## src/rtl/ripple_count_monitor.sv

```systemverilog
// ripple_count_monitor: samples a falling-edge 4-bit ripple counter, extends
// its count, flags bad steps and latches a fault after repeated errors.
module ripple_count_monitor #(
    parameter int EXT_W      = 12,
    parameter int ERR_LIMIT  = 3,
    parameter bit ALLOW_HOLD = 1'b1
) (
    input  logic             clk,
    input  logic             reset,
    input  logic [3:0]       q_in,
    input  logic             clear,
    output logic [EXT_W-1:0] ext_count,
    output logic             wrap,
    output logic             step_err,
    output logic [7:0]       err_cnt,
    output logic             locked,
    output logic             fault
);

    typedef enum logic [1:0] {
        SYNC  = 2'd0,
        TRACK = 2'd1,
        FAULT = 2'd2
    } state_t;

    localparam logic [3:0]       LIMIT   = 4'(ERR_LIMIT);
    localparam logic [EXT_W-1:0] EXT_ONE = EXT_W'(1);

    state_t           state, state_n;
    logic [3:0]       q_s, q_p;
    logic [1:0]       vld, vld_n;
    logic [3:0]       cerr, cerr_n, cerr_inc;
    logic [EXT_W-1:0] ext_n;
    logic [7:0]       err_n;
    logic             wrap_n, serr_n;

    logic [3:0] d;
    logic       valid;
    logic       step_inc;
    logic       step_hold;
    logic       at_wrap;

    assign d         = q_s - q_p;
    assign valid     = (vld == 2'b11);
    assign step_inc  = (d == 4'd1);
    assign step_hold = (d == 4'd0) && ALLOW_HOLD;
    assign at_wrap   = step_inc && (q_p == 4'd15);
    assign cerr_inc  = cerr + 4'd1;

    assign locked = (state == TRACK);
    assign fault  = (state == FAULT);

    always_ff @(posedge clk or posedge reset) begin
        if (reset) begin
            state     <= SYNC;
            q_s       <= '0;
            q_p       <= '0;
            vld       <= '0;
            cerr      <= '0;
            ext_count <= '0;
            err_cnt   <= '0;
            wrap      <= 1'b0;
            step_err  <= 1'b0;
        end else begin
            state     <= state_n;
            q_s       <= q_in;
            q_p       <= q_s;
            vld       <= vld_n;
            cerr      <= cerr_n;
            ext_count <= ext_n;
            err_cnt   <= err_n;
            wrap      <= wrap_n;
            step_err  <= serr_n;
        end
    end

    always_comb begin
        state_n = state;
        vld_n   = {vld[0], 1'b1};
        cerr_n  = cerr;
        ext_n   = ext_count;
        err_n   = err_cnt;
        wrap_n  = 1'b0;
        serr_n  = 1'b0;
        // clear wins even over a step that would otherwise fault
        if (clear) begin
            state_n = SYNC;
            vld_n   = '0;
            cerr_n  = '0;
            ext_n   = '0;
            err_n   = '0;
        end else begin
            unique case (state)
                SYNC: begin
                    if (valid && (q_s == 4'd0)) begin
                        state_n = TRACK;
                        ext_n   = '0;
                        cerr_n  = '0;
                    end
                end
                TRACK: begin
                    if (valid) begin
                        unique case (1'b1)
                            step_inc: begin
                                ext_n  = ext_count + EXT_ONE;
                                wrap_n = at_wrap;
                                cerr_n = '0;
                            end
                            step_hold: begin
                                cerr_n = '0;
                            end
                            default: begin
                                serr_n = 1'b1;
                                cerr_n = cerr_inc;
                                ext_n  = {ext_count[EXT_W-1:4], q_s};
                                err_n  = (err_cnt == 8'hff) ? err_cnt
                                                            : err_cnt + 8'd1;
                                if (cerr_inc == LIMIT)
                                    state_n = FAULT;
                            end
                        endcase
                    end
                end
                FAULT: begin
                    state_n = FAULT;
                end
                default: begin
                    state_n = SYNC;
                end
            endcase
        end
    end

endmodule

```

## config.mk

```make
export PLATFORM = asap7
export DESIGN_NAME = ripple_count_monitor
export DESIGN_NICKNAME = d
export VERILOG_FILES = /design/src/rtl/ripple_count_monitor.sv
export SDC_FILE = /design/constraint.sdc
export NUM_CORES = 1
export LEC_CHECK = 0
export BUFFER_PORTS_ARGS = -buffer_cell BUFx3_ASAP7_75t_R
export CORE_ASPECT_RATIO = 0.8
export CORE_MARGIN = 1.5
export CORE_UTILIZATION = 58
export CORNER = BC
export DETAILED_ROUTE_END_ITERATION = 8
export PLACE_DENSITY = 0.85
export SLEW_MARGIN = 30
export SYNTH_ARGS = -nofsm -noshare
export SYNTH_HDL_FRONTEND = slang
export SYNTH_SLANG_ARGS = --single-unit
```

## constraint.sdc

```tcl
# times in ps, capacitances in fF
create_clock -name clk -period 353 [get_ports clk]
set_clock_uncertainty 5 [all_clocks]
set_input_delay 17.65 -clock clk [delete_from_list [all_inputs] [get_ports clk]]
set_output_delay 17.65 -clock clk [all_outputs]
set_load 3 [all_outputs]
```

# Word level (Yosys, flattened, before mapping)
# Cells that the tools add are included.
# totals
regBits,38
latch_bits,0
ram_bits,0
romBits,0
inputBits,7
output_inout_bits,24
elab_cells,73
memories,0
# classes
add_sub_neg,4
mul,0
div,0
n_lt_le_gt_ge,0
n_eq_ne,15
n_shift,0
mux,30
n_bitwise,0
reduce_logical,14
# op_table
op,count
case mux 12 bit (2 select lines),2
two-way mux 8 bit,5
two-way mux 12 bit,3
two-way mux 4 bit,4
"adder 12 x 1 -> 12 bit, second input constant",1
two-way mux 2 bit,6
AND reduction 4 bit,3
"inequality test 3 x 2 -> 1 bit, second input constant",3
"inequality test 3 bit, second input constant",3
"adder 8 x 1 -> 8 bit, second input constant",1
"equality test 8 bit, second input constant",1
logical NOT 4 bit,2
two-way mux 1 bit,8
case mux 4 bit (2 select lines),1
case mux 2 bit (3 select lines),1
AND reduction 5 bit,1
"adder 4 x 1 -> 4 bit, second input constant",1
"equality test 2 bit, second input constant",2
"equality test 4 x 1 -> 1 bit, second input constant",1
"equality test 4 x 2 -> 1 bit, second input constant",1
"equality test 4 bit, second input constant",1
nonzero test 2 bit,2
subtractor 4 bit,1
AND reduction 3 bit,1
other kinds (7),8

# Logic depth before layout (Yosys ltp)
# Gate-level depths: netlist (run 1).
# logic_depth
depth_word,7
mapped_depth,12
mapped_depth_nobuf,10

# Worst setup path after synthesis (run 1)
# OpenSTA, ideal clock, no wires.
# synth_timing
path_type,register -> register
start,register q_s[1]
end,register ext_count[3]
setup_ps,14.7
arrival_time_ps,265.6
path_slack_ps,67.7
path_stages_with_launch,12
path_buffers,2
period_less_slack_ps,285.3
path_cell_list,DFFASRHQNx1 > INVx1 > FAx1 > XNOR2x1 > XNOR2x2 > AND3x4 > AND4x2 > BUFx6f > AND3x1 > BUFx6f > AND3x1 > AO211x2
# synth_via
elab_chain_len,6
elab_cells_between_ends,12
cone_classes,1 x add/sub; 3 x eq/ne; 4 x mux; 4 x reduce/logical
# synth_rtl
item,line,rtl
start: declaration,30,"logic [3:0] q_s, q_p;"
start signal: assignment,66,q_s <= q_in;
subtractor 4 bit,43,assign d = q_s - q_p;
equality test 4 x 1 -> 1 bit or logical NOT 4 bit (tied branches),"45, 46",
case mux 12 bit (2 select lines),103,unique case (1'b1)
two-way mux 12 bit,102,if (valid) begin
case mux 12 bit (2 select lines),93,unique case (state)
two-way mux 12 bit,86,if (clear) begin
end signal: assignment,70,ext_count <= ext_n;
end: declaration,12,"output logic [EXT_W-1:0] ext_count,"
# Several ways; a longest one is shown, not always the timed one. The select of a mux whose other input is x is not followed.
# A chain may end at the register's enable or synchronous reset.

# Worst setup path after layout (run 1)
# Ends and elaborated chain as after synthesis.

==> results of run 1 <==
-- path summary, 6_finish.rpt --
kind,cells past startpoint,endpoint,startpoint,slack [ps]
worst max-delay path,9,ext_count[3],q_s[1],30
worst min-delay path,4,q_s[2],q_in[2],3
worst max register to register,9,ext_count[3],q_s[1],30
worst min register to register,1,ext_count[11],ext_count[11],36
max in group asynchronous,6,q_p[1],reset,259
min in group asynchronous,4,ext_count[9],reset,7
-- where the power goes --
part	leakage, nW	switching (mW)	internal (mW)
Sequential	3.99	0.00884	0.107
Clock	0.397	0.0601	0.0247
Combinational	14.4	0.0328	0.0266
Total	18.8	0.102	0.158
-- cell type report --
cell class                      count  area [um^2]
Inverter                           38        1.691
Clock inverter                      3       0.2479
Tie cell                           38        1.662
Tap cell                           48        1.400
Sequential cell                    38        14.41
Multi-Input combinational cell    139        14.84
Fill cell                         292        14.76
Timing Repair Buffer               49        4.170
Clock buffer                        5       0.3645
-- cell families after synthesis --
family,Yosys count
AO/OA/AOI/OAI,53
flip-flops,38
AND/OR/NAND/NOR,78
XOR/XNOR,7
adder cells (fa/ha/maj),1
other,1
buffers and inverters,46
-- layout by cell type, fill, tap and decap left out, types with 2 or more instances in the layout --
cell and count:
INVx1 37, BUFx6f 2, OR5x1 3, BUFx2 21, DFFASRHQNx1 38, INVx3 2, OR4x1 5, AOI21x1 11
NAND2x1 4, OA21x2 9, BUFx3 31, AO21x1 11, TIEHIx1 38, OAI21x1 14, OR3x1 16, AND3x1 11
XNOR2x1 2, AND2x2 10, OA211x2 4, XNOR2x2 4, AND4x1 6, INVx4 2, NAND3x1 4, AND4x2 2
OR2x2 2, NOR2x1 12
-- flip-flops by register name, summed over array words and instances (netlist names) --
signal / count
ext_count: 12
wrap: 1
q_p: 4
q_s: 4
cerr: 4
err_cnt: 8
vld: 2
step_err: 1
state: 2
-- critical path: stages, from the launching register on --
cell,delay (ps)
DFFASRHQNx1,56
INVx1,20
FAx1,26
XNOR2x1,21
XNOR2x2,23
AND3x4,21
AND4x2,46
AND3x1,47
AND3x1,26
AO211x2,17
-- per-layer routing --
layer,share of wire (%),wire length [um]
M7,0,0
M6,0,0
M4,9.9,56
M5,2.7,15
M2,37,210
M3,50,283
-- timing repair --
item / in CTS / in global routing
endpoints found under the hold margin: 20 / 0
hold buffers: 16 / 0
setup buffers: 0 / 0
-- through the flow --
stage / cell area, um^2 / setup WS (ps)
after global routing: 38.78 / 20.58
after detailed placement: 37.00 / 36.87
after CTS: 38.78 / 32.18
after floorplan: 33.42 / 67.66
after global placement: 36.71 / 42.24
final: 38.78 / 29.69
==> impl_metrics.json, run 1 <==
{
  "status": "completed",
  "final_core_utilization_pct": 72.44,
  "use_m2_pct": 15.63,
  "synth_async_sr_flop_share_pct": 100.0,
  "hold_viol": 0,
  "die_y_um": 9.622,
  "die_w_um": 11.28,
  "cts_htree_levels": 2,
  "ir_worst_vdd_mv": 1.886,
  "finalWirelength_um": 565,
  "drt-wirelength-per-cell_um": 1.578,
  "final_cells": 358,
  "finalCritPeriodShare_pct": 91.59,
  "worstPathArrival_ps": 345,
  "fin_nets": 317,
  "postSynthAreaPerCell_um2": 0.1420,
  "cts_tree": "done",
  "pin_count": 31,
  "grtUsageTotal_pct": 6.716,
  "period_needed_ps": 323.3,
  "cts_buffer_depth": 2,
  "power-per-cell-area_mw_per_mm2": 6696,
  "grt_pass1_wl_um": 931,
  "yosys.area_share.adder_pct": 0.6419,
  "dr.pass1.iters": 3,
  "dpl.cell_count": 334,
  "cts.sinks": 38,
  "max_freq_ghz": 3.093,
  "finalMaxSlewViolations": 0,
  "rows": 24,
  "drive_above_1_share_pct": 30.32,
  "dr.first_iter.drc_count": 77,
  "netlist_area_um2": 31.80,
  "place.gp.congestion": 0.5163,
  "syn2layout_area_growth_pct": 21.96,
  "drc_errors": 0,
  "synth_top_cell_by_area": "DFFASRHQNx1",
  "m3_usage_pct": 13.15,
  "worst-path-max-fanout": 14,
  "viasPerCell": 6.385,
  "use_m4_pct": 1.923,
  "grt_pass1_vias": 2098,
  "critPathLaunchType": "flip-flop",
  "synth_seq_cells": 38,
  "dieArea_um2": 108.5,
  "hold_class": "input port to flip-flop",
  "synth_top_area_share_pct": 45.30,
  "slew_headroom_pct": 74.55,
  "synth_seq_area_share_pct": 45.30,
  "synth_compound_area_share_pct": 18.57,
  "n_antenna_cell": 0,
  "cts_resized": 0,
  "hold_ws_ps": 3.398,
  "critPathKind": "flip-flop to flip-flop",
  "endpoint_kind": "flip-flop",
  "synth_cell_type_count": 34,
  "tightest_slew_ps": 81.43,
  "setup_violations": 0,
  "synthXorXnorAreaFrac_pct": 3.622,
  "synth_comb_area_leader": "simple AND/OR/NAND/NOR gates",
  "cts_root_buf": "BUFx2",
  "synth.most_common_cell": "DFFASRHQNx1",
  "ys_warn_count": 1,
  "grt_max_degree": 15,
  "io_buffers": 30,
  "cp.required_ps": 375,
  "antenna_left": 0,
  "synth_cells": 224,
  "synth-simple-area-share_pct": 23.84,
  "maxCapViolCount": 0,
  "gr-total-overflow": 0,
  "grt.busiest_layer": "M2",
  "num_vias": 2286,
  "cts_buffers": 5,
  "total_power_mw": 0.2597,
  "yosys-top-cells-area": "DFFASRHQNx1 45%, OAI21x1 5.1%, INVx1 5.1%",
  "clk_pin_slew_ps": 28,
  "core_um2": 53.54,
  "leakagePower_nw": 18.76,
  "hpwlAfterDp_um": 430.2,
  "start_util_pct": 59.40,
  "grt_setup_unrepaired": "false",
  "clock_latency_ps": 41,
  "setup-tns-final_ps": 0,
  "yosys_most_used_dff": "DFFASRHQNx1",
  "synthTopCellsByCount": "38 x DFFASRHQNx1, 37 x INVx1, 16 x OR3x1, 14 x OAI21x1, 12 x NOR2x1"
}
Note: power is estimated with default switching activity, not from simulation.
==> inputs of run 2 (changes only) <==
- BUFFER_PORTS_ARGS: -buffer_cell BUFx3_ASAP7_75t_R -> not set
- CORE_UTILIZATION: 58 -> 63
- DONT_BUFFER_PORTS: not set -> 1
- MAX_ROUTING_LAYER: not set -> M5
- SLEW_MARGIN: 30 -> not set
==> run 2 against run 1 <==
Against the previous run:
- sequential cell count unchanged
- power fell by 4.1%
- global-route usage grew 2.3 points
- non-clock buffer count shrank 28
- critical path type unchanged
- critical endpoint is now err_cnt[7]
==> impl_metrics.json, run 2 (synthesized netlist as in run 1, its figures left out) <==
{
  "leakagePower_nw": 15.85,
  "core_um2": 48.96,
  "final_cells": 328,
  "grt_max_degree": 39,
  "wl_m2_um": 214,
  "power-per-cell-area_mw_per_mm2": 6902,
  "finalMaxSlewViolations": 0,
  "io_buffers": 0,
  "cts.sinks": 38,
  "critPathKind": "flip-flop to flip-flop",
  "gr-total-overflow": 0,
  "clock_latency_ps": 38,
  "max_freq_ghz": 3.065,
  "cp.required_ps": 375,
  "setup-tns-final_ps": 0,
  "place.gp.congestion": 0.5281,
  "grt_pass1_vias": 2018,
  "hold_class": "input port to flip-flop",
  "pin_count": 31,
  "rows": 23,
  "worst-path-max-fanout": 16,
  "critPathLaunchType": "flip-flop",
  "ff2ff_path_depth": 11,
  "dr.first_iter.drc_count": 64,
  "drive_above_1_share_pct": 23.40,
  "die_w_um": 10.94,
  "top_register": "ext_count",
  "start_util_pct": 64.95,
  "largest_reg_flops": 12,
  "finalWirelength_um": 557,
  "endpoint_kind": "flip-flop",
  "preCtsSetupSlack_ps": 46.62,
  "dr.pass1.iters": 2,
  "cts_buffers": 5,
  "wl_m4_um": 61,
  "r2r_setup_slack_ps": 27,
  "min_from": "clear",
  "grtUsageTotal_pct": 8.966,
  "crit_path_end": "err_cnt[7]",
  "maxCapViolCount": 0,
  "total_power_mw": 0.2490,
  "crit_start": "q_s[1]",
  "die_y_um": 9.354,
  "postCtsSetupBuffers": 0,
  "cts_tree": "done",
  "top_regs": "ext_count x12, err_cnt x8",
  "grt_setup_unrepaired": "false",
  "status": "completed",
  "clk_pin_slew_ps": 25,
  "ir_worst_vdd_mv": 2.523,
  "dpl.cell_count": 300,
  "hpwlAfterDp_um": 404.1,
  "n_antenna_cell": 0,
  "cts_root_buf": "BUFx2",
  "hold_viol": 0,
  "drc_errors": 0,
  "period_needed_ps": 326.3,
  "min_path_cells": 4,
  "rr_startpoint": "q_s[1]",
  "dr_wl_m3_um": 260,
  "cts_htree_levels": 2,
  "setup_ws_ps": 26.73,
  "grt_pass1_wl_um": 928,
  "viasPerCell": 6.872,
  "setup_violations": 0,
  "antenna_left": 0,
  "syn2layout_area_growth_pct": 13.43,
  "dieArea_um2": 102.4,
  "num_vias": 2254,
  "slew_headroom_pct": 29.36,
  "rr_endpoint": "err_cnt[7]",
  "tightest_slew_ps": 226.0,
  "cts_buffer_depth": 2,
  "final_core_utilization_pct": 73.67,
  "drt-wirelength-per-cell_um": 1.698,
  "worstPathArrival_ps": 348,
  "finalCritPeriodShare_pct": 92.43,
  "fin_nets": 289,
  "final_cell_mix": "38 x DFFASRHQNx1, 38 x TIEHIx1, 37 x INVx1, 27 x BUFx2, 16 x OR3x1"
}
[run 2: cell types whose count changed in the layout (fill, tap and decap cells not counted), sizes merged]
cell,change
BUF,-26
INV,-2
[run 2: worst min-delay path by stage]
stage / end
after floorplan: q_s[0]
after global placement: q_s[3]
after detailed placement: q_s[0]
after CTS: err_cnt[7]
after global routing: q_s[0]
final: err_cnt[7]
[run 2: per-layer routing]
metal | track usage, % | vias to the layer above | share of wire (%)
M4 | 2.053 | 24 | 11
M5 | 2.086 | 0 | 3.6
M6 | - | 0 | 0
M1 | - | 827 | -
M7 | - | - | 0
M2 | 16.46 | 1252 | 38
M3 | 13.03 | 151 | 47
[run 2: worst max-delay path, stage by stage (launching register included)]
cell and delay (ps):
DFFASRHQNx1 56, INVx1 20, FAx1 25, XNOR2x1 20, XNOR2x2 27, AND3x4 20, AND4x2 18, BUFx3 25
OR5x1 40, OR4x1 32, AOI21x1 10, BUFx2 14
[run 2: area by class of cell]
cell class	count	area (um^2)
Tap cell	46	1.341
Clock inverter	1	0.07290
Fill cell	247	12.89
Sequential cell	38	14.41
Inverter	38	1.691
Timing Repair Buffer	21	1.545
Multi-Input combinational cell	139	14.84
Clock buffer	7	0.5103
Tie cell	38	1.662
[run 2: metrics by stage]
step | instance area, um^2 | hold WS (ps)
6_report | 36.07 | 5.321
5_1_grt | 36.07 | 4.728
4_1_cts | 36.07 | 4.335
3_5_place_dp | 34.03 | 2.741
3_3_place_gp | 34.03 | 2.739
2_1_floorplan | 33.42 | 2.678
[run 2: power breakdown]
group	switching (mW)	internal, mW	total (mW)
Combinational	0.0318	0.0216	0.0534
Sequential	0.00880	0.107	0.116
Clock	0.0521	0.0279	0.0800
Total	0.0927	0.156	0.249
[run 2: what timing repair did]
item,CTS,global route
hold endpoints to repair,17,0
hold buffers,20,0
resized for setup,0,0
endpoints found under the setup margin,0,0
==> inputs of run 3 (changes only) <==
==> constraint.sdc (replaced) <==
# times in ps, capacitances in fF
create_clock -name clk -period 353 [get_ports clk]
set_clock_uncertainty 5 [all_clocks]
set_input_delay 0 -clock clk [delete_from_list [all_inputs] [get_ports clk]]
set_output_delay 0 -clock clk [all_outputs]
set_load 3 [all_outputs]
==> run 3 against run 2 <==
Against the previous run:
- the run now ends with negative hold slack unresolved
- power up 0.83%
- core utilization up 1.5 points
- clock power about the same
- combinational power up 3.9%
- sequential share of layout area down 0.79 points
- via count about the same
- critical endpoint unchanged
==> impl_metrics.json, run 3 (synthesized netlist as in run 1, its figures left out) <==
{
  "dpl.cell_count": 300,
  "nFillCells": 244,
  "io_buffers": 0,
  "cp.required_ps": 375,
  "hold_class": "input port to async pin",
  "violations": "negative hold slack",
  "worst-path-max-fanout": 16,
  "cpPeakStageDelay_ps": 56,
  "tightest_slew_ps": 225.1,
  "slew_headroom_pct": 29.64,
  "cts_tree": "done",
  "cts.sinks": 38,
  "place.gp.congestion": 0.5281,
  "top_regs": "ext_count x12, err_cnt x8",
  "rows": 23,
  "grt_pass1_vias": 2066,
  "viasPerCell": 6.672,
  "dr.first_iter.drc_count": 55,
  "grt_setup_unrepaired": "false",
  "top_register": "ext_count",
  "gr-total-overflow": 0,
  "cts_buffer_depth": 2,
  "dieArea_um2": 102.4,
  "leakagePower_nw": 16.32,
  "setup_violations": 0,
  "drive_above_1_share_pct": 26.03,
  "fin_nets": 299,
  "postCtsSetupBuffers": 0,
  "hold_ws_ps": -2.722,
  "share_comb_of_total_power_pct": 22.1,
  "power-per-cell-area_mw_per_mm2": 6822,
  "p_int_mw": 0.1579,
  "cts_htree_levels": 2,
  "drc_errors": 0,
  "grt_pass1_wl_um": 943,
  "seq_power_share_pct": 46.1,
  "ir_worst_vdd_mv": 2.531,
  "die_w_um": 10.94,
  "critPathKind": "flip-flop to flip-flop",
  "cts_root_buf": "BUFx2",
  "syn2layout_area_growth_pct": 15.73,
  "multiInputGateArea_um2": 14.84,
  "final_cell_mix": "38 x DFFASRHQNx1, 38 x TIEHIx1, 37 x INVx1, 37 x BUFx2, 16 x OR3x1",
  "switching_share_pct": 37.09,
  "core_um2": 48.96,
  "pin_count": 31,
  "hold_viol": 12,
  "clock_latency_ps": 39,
  "antenna_left": 0,
  "worstPathArrival_ps": 347,
  "start_util_pct": 64.95,
  "period_needed_ps": 325.8,
  "grt_max_degree": 39,
  "dr.pass1.iters": 3,
  "critPathLaunchType": "flip-flop",
  "cts_buffers": 5,
  "drt-wirelength-per-cell_um": 1.657,
  "finalCritPeriodShare_pct": 92.31,
  "clockPowerShare_pct": 31.8,
  "largest_reg_flops": 12,
  "finalWirelength_um": 560,
  "clk_pin_slew_ps": 25,
  "hpwlAfterDp_um": 404.1,
  "die_y_um": 9.354,
  "n_antenna_cell": 0,
  "max_freq_ghz": 3.069,
  "cpMaxStageDelayCell": "DFFASRHQNx1",
  "num_vias": 2255,
  "status": "finished, violations left",
  "crit_chain": "INVx1 > FAx1 > XNOR2x1 > XNOR2x2 > AND3x4 > AND4x2 > BUFx3 > OR5x1 > OR4x1 > AOI21x1 > BUFx2",
  "final_cells": 338,
  "regArea_um2": 14.41,
  "switchingPower_mw": 0.09312,
  "finalMaxSlewViolations": 0,
  "setup-tns-final_ps": 0,
  "endpoint_kind": "flip-flop",
  "r2r_setup_slack_ps": 27,
  "maxCapViolCount": 0,
  "grtUsageTotal_pct": 9.075
}
-- run 3: layout make-up --
type,instances,share of cell area (%)
multi-input combinational,139,40.33
sequential,38,39.14
timing repair buffer,31,6.181
inverter,38,4.596
tie,38,4.517
tap,46,3.645
clock buffer,7,1.387
clock inverter,1,0.1981
-- run 3: critical path: cells and delay by family (launching register included) --
| kind | cells | cell delay (ps) |
|---|---|---|
| adder cells (fa/ha/maj) | 1 | 25 |
| flip-flops | 1 | 56 |
| AND/OR/NAND/NOR | 4 | 110 |
| AO/OA/AOI/OAI | 1 | 10 |
| buffers and inverters | 3 | 58 |
| XOR/XNOR | 2 | 47 |
-- run 3: path summary, 6_finish.rpt --
path | from | endpoint | cells after the start
min in group clk | clear | vld[1] | 5
min reg2reg | ext_count[11] | ext_count[11] | 1
max reg2reg | q_s[1] | err_cnt[7] | 11
max in group asynchronous | reset | q_p[0] | 1
min | reset | ext_count[9] | 1
max | q_s[1] | err_cnt[7] | 11
-- run 3: layer usage --
metal,part of all wire [%],GRT usage [%],routed length (um),vias to the layer above
M1,-,-,-,848
M2,37,16.40,209,1248
M3,48,13.33,267,137
M4,11,2.208,62,22
M5,3.6,2.086,20,0
M6,0,-,0,0
M7,0,-,0,-
-- run 3: what timing repair did --
item                      in CTS  in global routing
hold endpoints to repair      22                  0
hold buffers                  30                  0
resized for setup              0                  0
-- run 3: per-stage QoR --
step	cell area (um^2)	total power [mW]	worst slack, ps	utilization, %
3_3_place_gp	34.03	0.1662	50.93	69.51
3_5_place_dp	34.03	0.1668	46.62	69.51
2_1_floorplan	33.42	0.1661	67.66	-
6_report	36.80	0.2510	27.16	75.16
4_1_cts	36.80	0.2519	29.75	75.16
5_1_grt	36.80	0.2613	17.58	75.16
-- run 3: power groups by stage --
stage / registers (mW) / clock network [mW] / logic (mW)
2_1_floorplan: 0.118 / 0 / 0.0482
3_3_place_gp: 0.119 / 0 / 0.0475
3_5_place_dp: 0.119 / 0 / 0.0478
4_1_cts: 0.116 / 0.0811 / 0.0551
5_1_grt: 0.116 / 0.0869 / 0.0582
6_report: 0.116 / 0.0799 / 0.0555
